<file path="config.mk">
export PLATFORM = asap7
export DESIGN_NAME = timer_int_source_flat
export DESIGN_NICKNAME = d
export VERILOG_FILES = /design/src/rtl/timer_int_source_if.sv /design/src/rtl/timer_int_source.sv /design/src/flat_wrapper.sv
export SDC_FILE = /design/constraint.sdc
export NUM_CORES = 1
export LEC_CHECK = 0
export BUFFER_PORTS_ARGS = -buffer_cell BUFx4_ASAP7_75t_R
export CORE_MARGIN = 0.5
export CORE_UTILIZATION = 45
export CORNER = WC
export CTS_CLUSTER_DIAMETER = 15
export DETAILED_ROUTE_END_ITERATION = 8
export HOLD_SLACK_MARGIN = 15.0
export PLACE_DENSITY_LB_ADDON = 0.08
export RECOVER_POWER = 25
export SYNTH_ARGS = -nofsm -noshare
export SYNTH_HDL_FRONTEND = slang
export SYNTH_SLANG_ARGS = --single-unit
export TNS_END_PERCENT = 100
</file>
<file path="constraint.sdc">
# times in ps, capacitances in fF
create_clock -name clk -period 523 [get_ports clk]
set_input_delay 0 -clock clk [delete_from_list [all_inputs] [get_ports clk]]
set_output_delay 0 -clock clk [all_outputs]
set_load 2 [all_outputs]
</file>
<file path="src/rtl/timer_int_source_if.sv">
// Register bus between the CPU and the timer: word address, write strobe,
// write data, and combinational read data.
interface timer_int_source_if;
    logic [1:0]  addr;
    logic        we;
    logic [31:0] wdata;
    logic [31:0] rdata;

    modport master (output addr, output we, output wdata, input rdata);
    modport slave  (input addr, input we, input wdata, output rdata);
endinterface

</file>
<file path="src/rtl/timer_int_source.sv">
// Programmable countdown timer driving one HWInt bit. It has one-shot and
// auto-reload modes, a sticky request flag, and an acknowledge clear.
module timer_int_source (
    input  logic                  clk,
    input  logic                  reset,
    timer_int_source_if.slave     bus,
    input  logic                  int_ack,
    output logic                  irq
);
    typedef enum logic [1:0] {IDLE, LOAD, CNT, INT} state_t;

    state_t      state_reg, state_next;
    logic        en_reg, en_next;
    logic [1:0]  mode_reg, mode_next;
    logic        im_reg, im_next;
    logic [31:0] preset_reg, preset_next;
    logic [31:0] count_reg, count_next;
    logic        irq_flag_reg, irq_flag_next;
    logic        int_entry;

    logic ctrl_wr;
    logic preset_wr;
    logic auto_reload;

    assign ctrl_wr     = bus.we && (bus.addr == 2'd0);
    assign preset_wr   = bus.we && (bus.addr == 2'd1);
    // Only MODE 1 reloads; MODE 2 and MODE 3 fall back to one-shot.
    assign auto_reload = (mode_reg == 2'b01);

    always_ff @(posedge clk or negedge reset) begin
        if (!reset) begin
            state_reg    <= IDLE;
            en_reg       <= 1'b0;
            mode_reg     <= 2'b00;
            im_reg       <= 1'b0;
            preset_reg   <= 32'd0;
            count_reg    <= 32'd0;
            irq_flag_reg <= 1'b0;
        end else begin
            state_reg    <= state_next;
            en_reg       <= en_next;
            mode_reg     <= mode_next;
            im_reg       <= im_next;
            preset_reg   <= preset_next;
            count_reg    <= count_next;
            irq_flag_reg <= irq_flag_next;
        end
    end

    always_comb begin
        state_next    = state_reg;
        en_next       = en_reg;
        mode_next     = mode_reg;
        im_next       = im_reg;
        preset_next   = preset_reg;
        count_next    = count_reg;
        irq_flag_next = irq_flag_reg;
        int_entry     = 1'b0;

        if (preset_wr) begin
            preset_next = bus.wdata;
        end

        case (state_reg)
            IDLE: begin
                if (en_reg) begin
                    state_next = LOAD;
                end
            end
            LOAD: begin
                count_next = preset_reg;
                state_next = CNT;
            end
            CNT: begin
                if (!en_reg) begin
                    state_next = IDLE;
                end else if (count_reg > 32'd1) begin
                    count_next = count_reg - 32'd1;
                end else begin
                    // A zero preset also lands here, so COUNT never wraps.
                    count_next    = 32'd0;
                    irq_flag_next = 1'b1;
                    int_entry     = 1'b1;
                    state_next    = INT;
                end
            end
            INT: begin
                if (auto_reload) begin
                    irq_flag_next = 1'b0;
                    state_next    = LOAD;
                end else begin
                    en_next    = 1'b0;
                    state_next = IDLE;
                end
            end
            default: state_next = IDLE;
        endcase

        // A new request outranks an acknowledge landing on the same edge.
        if (int_ack && !int_entry) begin
            irq_flag_next = 1'b0;
        end

        // A CTRL write restarts from IDLE, discards any pending request,
        // and freezes COUNT where it stood.
        if (ctrl_wr) begin
            en_next       = bus.wdata[0];
            mode_next     = bus.wdata[2:1];
            im_next       = bus.wdata[3];
            irq_flag_next = 1'b0;
            count_next    = count_reg;
            state_next    = IDLE;
        end
    end

    always_comb begin
        case (bus.addr)
            2'd0:    bus.rdata = {28'd0, im_reg, mode_reg, en_reg};
            2'd1:    bus.rdata = preset_reg;
            2'd2:    bus.rdata = count_reg;
            default: bus.rdata = 32'd0;
        endcase
    end

    assign irq = im_reg & irq_flag_reg;
endmodule

</file>
<file path="src/flat_wrapper.sv">
// flat-port wrapper written by rule: the top's interface ports become plain ports
module timer_int_source_flat 
  (clk, reset, int_ack, irq, bus_addr, bus_we, bus_wdata, bus_rdata);
  timer_int_source_if bus_i ();
  input  logic clk;
  input  logic reset;
  input  logic int_ack;
  output logic irq;
  input wire logic [$bits(bus_i.addr)-1:0] bus_addr;
  input wire logic [$bits(bus_i.we)-1:0] bus_we;
  input wire logic [$bits(bus_i.wdata)-1:0] bus_wdata;
  output wire logic [$bits(bus_i.rdata)-1:0] bus_rdata;
  assign bus_i.addr = bus_addr;
  assign bus_i.we = bus_we;
  assign bus_i.wdata = bus_wdata;
  assign bus_rdata = bus_i.rdata;
  timer_int_source u_core (.clk(clk), .reset(reset), .bus(bus_i), .int_ack(int_ack), .irq(irq));
endmodule
</file>
==> results.ini, run 1 <==
[status]
outcome=finished, violations left
violations=slew limit

[grt]
track_usage_pct=11.3
grt_overflow=0
grt_max_degree=60
grt_pass1_wl_um=2540
grt_pass1_vias=5292

[sta]
tns_ps=0
finalHoldViolCount=0
period_needed_ps=484
finalSetupViolCount=0
worst_pin_slew_ps=414
timing.final.crit_share_pct=92.5
finalClockSkew_ps=6.41
rsz0062_at_grt=false
relSlewSlack_pct=-29.5
finalMaxSlewViolations=60
fmax_ghz=2.07

[run]
maxCapViolations=0

[clock_tree]
cts_inserted_buffers=9
clkLatencyLatePin_ps=92
h-tree-depth=3
cts_sinks=71
clk_path_buf_depth=2
clk_pin_slew_ps=32
cts_tree=built
cts_root_buf=BUFx4

[route]
drc_errors=0
routed_wl_um=1570
ant_nets=0
viasPerCell=7.05
dr.pass1.iters=4
dr.first_iter.drc_count=86
routedWlPerCell_um=1.96
vias=5665

[finish]
num-nets-final=749
final_util_pct=61.2
area_growth_pct=32.5
drive_gt1_share_pct=43.6
antennaDiodeCount=0

[worst_setup_path]
path_class=register to register
end_kind=register
crit_path_max_fanout=19
required_ps=583
start_kind=register
arrival_ps=544

[placed_design]
place_congestion=0.523
hpwl_um=1010
port_buffers=70

[power]
p_leak_nw=899
peakVddDrop_mv=2.28
p_total_uw=653
power_density_nw_per_um2=7420

[yosys]
synth_cell_types=34
yosysSeqAreaShare_pct=40.5
ys_ff_latch=71
yosysWarnings=1
syn_inst=453
avgSynthCellArea_um2=0.147
synth_area_um2=66.4

[floorplan]
io_pins=71
fp.dieW_um=13.1
start_util_pct=46.2
design.core.area_um2=144
dieArea_um2=173
chipHeight_um=13.1
rows=44

[hold_path]
holdCritPathClass=primary input to register

==> layer usage <==
metal / vias up / wire [µm] / track usage, %
M1: 2114 / - / -
M2: 3182 / 592 / 26.2
M3: 316 / 815 / 23.4
M4: 53 / 126 / 2.25
M5: 0 / 37 / 3.19
M6: 0 / 0 / 0
M7: - / 0 / 0
==> cells in the final DEF (no fill, tap or decap), types with 7 or more instances in the layout <==
cell and instances:
OAI21x1 7, NOR2x1 37, INVx1 28, DFFASRHQNx1 71, AND2x2 16, OA22x2 20
AO21x1 44, AND5x1 12, OA21x2 25, BUFx4 79, NAND2x1 16, OAI22x1 58
AND3x1 20, TIEHIx1 71, AND4x1 16, BUFx2 147
==> critical path: stages (launching register included) <==
cell	delay, ps
DFFASRHQNx1	117
AND4x1	74
AND2x2	81
BUFx2	58
NAND3x1	22
OR4x1	68
NAND3x1	27
==> stage by stage <==
step	hold slack, ps	cell area, µm²	worst slack, ps	instances
global placement	48.2	78.6	52.9	681
detailed placement	48.6	78.6	49.2	681
global route	18.7	87.9	28.2	803
finish	19.6	87.9	39.4	803
floorplan	-28.2	69.5	73.3	523
CTS	17.0	88.0	41.6	802
==> final timing paths <==
| check | start | endpoint | slack [ps] | depth (start not counted) |
|---|---|---|---|---|
| max | u_core.count_reg[2] | u_core.count_reg[22] | 39 | 6 |
| min in group asynchronous | reset | u_core.preset_reg[22] | 55 | 7 |
| min | bus_we | u_core.irq_flag_reg | 20 | 4 |
| min reg2reg | u_core.count_reg[31] | u_core.count_reg[31] | 95 | 1 |
| max in group asynchronous | reset | u_core.preset_reg[4] | 313 | 6 |
| max reg2reg | u_core.count_reg[2] | u_core.count_reg[22] | 39 | 6 |
==> what timing repair did <==
| action | CTS | global route |
|---|---|---|
| setup buffers | 0 | 0 |
| hold buffers | 106 | 1 |
| endpoints found under the hold margin | 96 | 1 |
==> where the power goes <==
part / internal [mW] / switching, mW
clock network: 0.0412 / 0.0418
logic: 0.174 / 0.188
registers: 0.169 / 0.0379
total: 0.384 / 0.268
==> Yosys cell counts <==
library cell   n  area [µm²]
AND2x2        16        1.40
AND3x1        20        1.75
AND4x1        16        1.63
AND4x2         2       0.233
AND5x1        12        1.40
AO21x1        45        3.94
AO22x2         3       0.437
AO31x2         1       0.233
AO33x2         1       0.146
AOI21x1        1       0.117
BUFx12f        1       0.262
BUFx2         23        1.68
BUFx3         12        1.05
BUFx4f         2       0.233
BUFx6f         6       0.875
DFFASRHQNx1   71        26.9
INVx1         28        1.22
INVx3          1      0.0729
NAND2x1       16        1.40
NAND3x1        5       0.802
NOR2x1        37        3.24
NOR3x1         2       0.321
OA211x2        1       0.117
OA21x2        25        2.55
OA22x2        20        2.92
OA31x2         1       0.219
OAI21x1        7       0.816
OAI22x1       58        8.46
OR3x1          6       0.525
OR3x2          2       0.204
OR4x1          6       0.612
OR4x2          2       0.233
OR5x1          3       0.350
TIEHIx1        1      0.0437
==> final cells by class <==
| class | instances | area (µm²) |
|---|---|---|
| Multi-Input combinational cell | 308 | 34.1 |
| Tie cell | 71 | 3.11 |
| Clock buffer | 15 | 1.59 |
| Timing Repair Buffer | 221 | 18.4 |
| Fill cell | 831 | 55.8 |
| Inverter | 29 | 1.30 |
| Sequential cell | 71 | 26.9 |
| Tap cell | 88 | 2.57 |
==> logic make-up (layout without fill, tap and decap cells) <==
logic type / Yosys count / in the layout / share of synthesized area, %
AND/OR/NAND/NOR: 145 / 145 / 21.2
flip-flops: 71 / 71 / 40.5
other: 1 / 71 / 0.0659
buffers and inverters: 73 / 265 / 8.12
AO/OA/AOI/OAI: 163 / 163 / 30.0
(Power assumes the default switching activity.)
==> run 2, diff against run 1 <==
- ABC_AREA: unset -> 1
- BUFFER_PORTS_ARGS: -buffer_cell BUFx4_ASAP7_75t_R -> -buffer_cell BUFx2_ASAP7_75t_R
- RECOVER_POWER: 25 -> 100
==> run 2 against run 1 <==
The flow still finishes with violations (slew limit). Clock skew rose by 0.51 ps. Core utilization rose by 0.12 points. Combinational power rose by 1%. Via count barely moved. Hold slack improved by 11 ps. Synthesized area rose by 4.2%. Setup slack got worse by 6.5 ps. Sequential share of layout area fell by 1.3 points. Global-route usage fell by 0.71 points. First-iteration DRC count rose by 38%. Die area rose by 3.9%. Sequential power rose by 9%. Largest cell class unchanged.
==> results.ini, run 2 <==
[yosys]
synthTopCellsByArea=DFFASRHQNx1 (39%), NOR2x1 (7.0%), AO21x1 (6.2%)
synth_fa_ha_area_share_pct=0  ; unchanged
synth_area_um2=69.2  ; +4.2%
ys_ff_latch=71  ; unchanged
avgSynthCellArea_um2=0.132  ; -10%
syn_inst=525  ; +16%
synth_common_cells=INVx1 (78), DFFASRHQNx1 (71), NOR2x1 (55)
synth_cell_types=29  ; -15%
synth.most_common_cell=INVx1
synthXorXnorAreaFrac_pct=3.50  ; +3.5 points
synth-async-reset-ratio_pct=100  ; unchanged
yosysTopAreaCell=DFFASRHQNx1
synth_comb_area_leader=compound AO/OA/AOI/OAI gates
yosysTopAreaCellShare_pct=38.9  ; -1.6 points
synth-simple-area-share_pct=21.9  ; +0.64 points
synth_compound_gate_area_share_pct=27.2  ; -2.8 points
yosysWarnings=1  ; unchanged
yosysSeqAreaShare_pct=38.9  ; -1.6 points
synth_ff_type=DFFASRHQNx1

[route]
routedWlPerCell_um=1.63  ; -16%
dr.pass1.iters=3  ; -1
wl_m4_um=112  ; -11%
viasPerCell=6.23  ; -12%
m2Wirelength_um=602  ; +1.7%
wl_m3_um=731  ; -10%
ant_nets=0  ; unchanged
vias=5660  ; -0.088%
drc_errors=0  ; unchanged
dr.first_iter.drc_count=119  ; +38%
routed_wl_um=1490  ; -5.5%

[sta]
finalSetupViolCount=0  ; unchanged
rsz0062_at_grt=false
relSlewSlack_pct=-37.3  ; -7.8 points
finalMaxSlewViolations=65  ; +8.3%
period_needed_ps=490  ; +6.47 ps
finalClockSkew_ps=6.92  ; +0.508 ps
timing.final.crit_share_pct=93.7  ; +1.2 points
worst_pin_slew_ps=439  ; +25.0 ps
fmax_ghz=2.04  ; -1.3%
tns_ps=0  ; unchanged
finalHoldViolCount=0  ; unchanged
worst_slack_ps=32.9  ; -6.47 ps

[finish]
drive_gt1_share_pct=40.7  ; -3.0 points
layout_common_cells=BUFx2 (234), INVx1 (78), DFFASRHQNx1 (71), TIEHIx1 (71), NOR2x1 (55)
area_growth_pct=32.6  ; about the same
final_common_cell=BUFx2
antennaDiodeCount=0  ; unchanged
num-nets-final=853  ; +14%

[power]
p_int_uw=405  ; +5.4%
power_density_nw_per_um2=7480  ; +0.75%
power_switching_uw=281  ; +4.7%
p_clk_share_pct=13.7  ; +1.0 points
peakVddDrop_mv=2.75  ; +21%
power.share.switching_pct=40.9  ; -0.14 points
p_comb_share_pct=53.6  ; -2.0 points
power_frac_seq_pct=32.8  ; +1.1 points
p_leak_nw=857  ; -4.7%

[worst_setup_path]
end_kind=register
start_kind=register
required_ps=584  ; about the same
crit_path_max_fanout=6  ; -13
arrival_ps=551  ; +8 ps
path_class=register to register

[grt]
grt_pass1_vias=5381  ; +1.7%
grt_pass1_wl_um=2450  ; -3.7%
track_usage_pct=10.6  ; -0.71 points
grt_max_degree=65  ; +8.3%
grt_overflow=0  ; unchanged

[clock_tree]
cts_inserted_buffers=9  ; unchanged
h-tree-depth=3  ; unchanged
clk_pin_slew_ps=34  ; +2 ps
clkLatencyLatePin_ps=94  ; about the same
cts_sinks=71  ; unchanged
cts.repair.resized=0
clk_path_buf_depth=2  ; unchanged
cts_setup_buffers=0  ; unchanged
cts_root_buf=BUFx4
cts_tree=built

[floorplan]
design.core.area_um2=150  ; +4.1%
chipHeight_um=13.4  ; +1.9%
io_pins=71  ; unchanged
fp.dieW_um=13.4  ; +1.9%
start_util_pct=46.3  ; +0.052 points
dieArea_um2=180  ; +3.9%
rows=45  ; +2.3%

[placed_design]
place_congestion=0.549  ; +5.1%
place_ws_ps=38.7  ; -10.5 ps
port_buffers=70  ; unchanged
hpwl_um=963  ; -4.9%

[hold_path]
holdCritPathClass=primary input to register

[run]
maxCapViolations=0  ; unchanged

[status]
outcome=finished, violations left
violations=slew limit

-- run 2: changes by cell type after synthesis, sizes merged, moves of 13 or more --
cell,before,now
AND4,18,5
AOI22,0,16
INV,29,81
NOR2,37,59
BUF,44,26
AOI21,1,21
OAI22,58,1
XOR2,0,14
OA22,20,0
AO22,3,32
NAND2,16,50
-- run 2: per-stage QoR --
stage                     util, %  hold slack (ps)  instance area (µm²)  power [mW]  std cells
final                        61.3             30.9                 91.7       0.686        909
after global routing         61.3             26.6                 91.7       0.715        909
after CTS                    61.4             24.7                 91.9       0.688        909
after detailed placement     53.0             36.4                 79.3       0.573        747
after global placement       53.0             36.0                 79.3       0.569        747
after floorplan                 -            -28.2                 72.3       0.518        595
-- run 2: layer usage --
layer / global-route usage (%) / up-vias / share of wire, %
M7: 0 / - / 0
M6: 0 / 0 / 0
M5: 3.28 / 0 / 2.6
M4: 2.08 / 51 / 7.5
M3: 21.1 / 283 / 49
M2: 25.4 / 3091 / 41
M1: - / 2235 / -
-- run 2: worst paths after layout --
check	start	endpoint	slack (ps)	cells after the start
max	u_core.count_reg[2]	u_core.count_reg[25]	33	9
min	int_ack	u_core.irq_flag_reg	31	7
max reg2reg	u_core.count_reg[2]	u_core.count_reg[25]	33	9
min reg2reg	u_core.count_reg[15]	u_core.count_reg[15]	90	1
max in group asynchronous	reset	u_core.count_reg[29]	382	6
min in group asynchronous	reset	u_core.preset_reg[14]	40	5
-- run 2: cell families (layout without fill, tap and decap cells) --
kind of cell | after synthesis | after routing
compound gates | 170 | 170
other cells | 1 | 71
xor+xnor | 15 | 15
simple gates | 161 | 161
flops | 71 | 71
buf+inv | 107 | 331
-- run 2: power groups by stage --
stage	sequential [mW]	clock [mW]	combinational [mW]
after global routing	0.228	0.0991	0.388
after detailed placement	0.227	0	0.345
after global placement	0.227	0	0.342
after floorplan	0.231	0	0.287
final	0.225	0.0939	0.368
after CTS	0.225	0.0958	0.367
-- run 2: layout make-up --
| type | count | area, µm² |
|---|---|---|
| clock inverters | 1 | 0.0875 |
| tie cells | 71 | 3.11 |
| flip-flops and latches | 71 | 26.9 |
| inverters | 81 | 3.59 |
| repair buffers | 235 | 17.2 |
| fillers | 854 | 57.9 |
| clock buffers | 14 | 1.78 |
| well taps | 90 | 2.62 |
| multi-input cells | 346 | 36.4 |
-- run 2: worst max-delay path, cell delays in order, from the launching register on --
cell	delay [ps]
DFFASRHQNx1	121
NAND2x1	58
NOR2x2	48
NAND2x2	46
NOR2x2	44
NAND3x1	45
NOR2x1	38
INVx2	17
OAI21x1	16
AOI21x1	24
-- run 2: repair_timing --
| action | in CTS | in global routing |
|---|---|---|
| endpoints found under the hold margin | 72 | 0 |
| endpoints found under the setup margin | 0 | 0 |
| hold buffers | 147 | 0 |
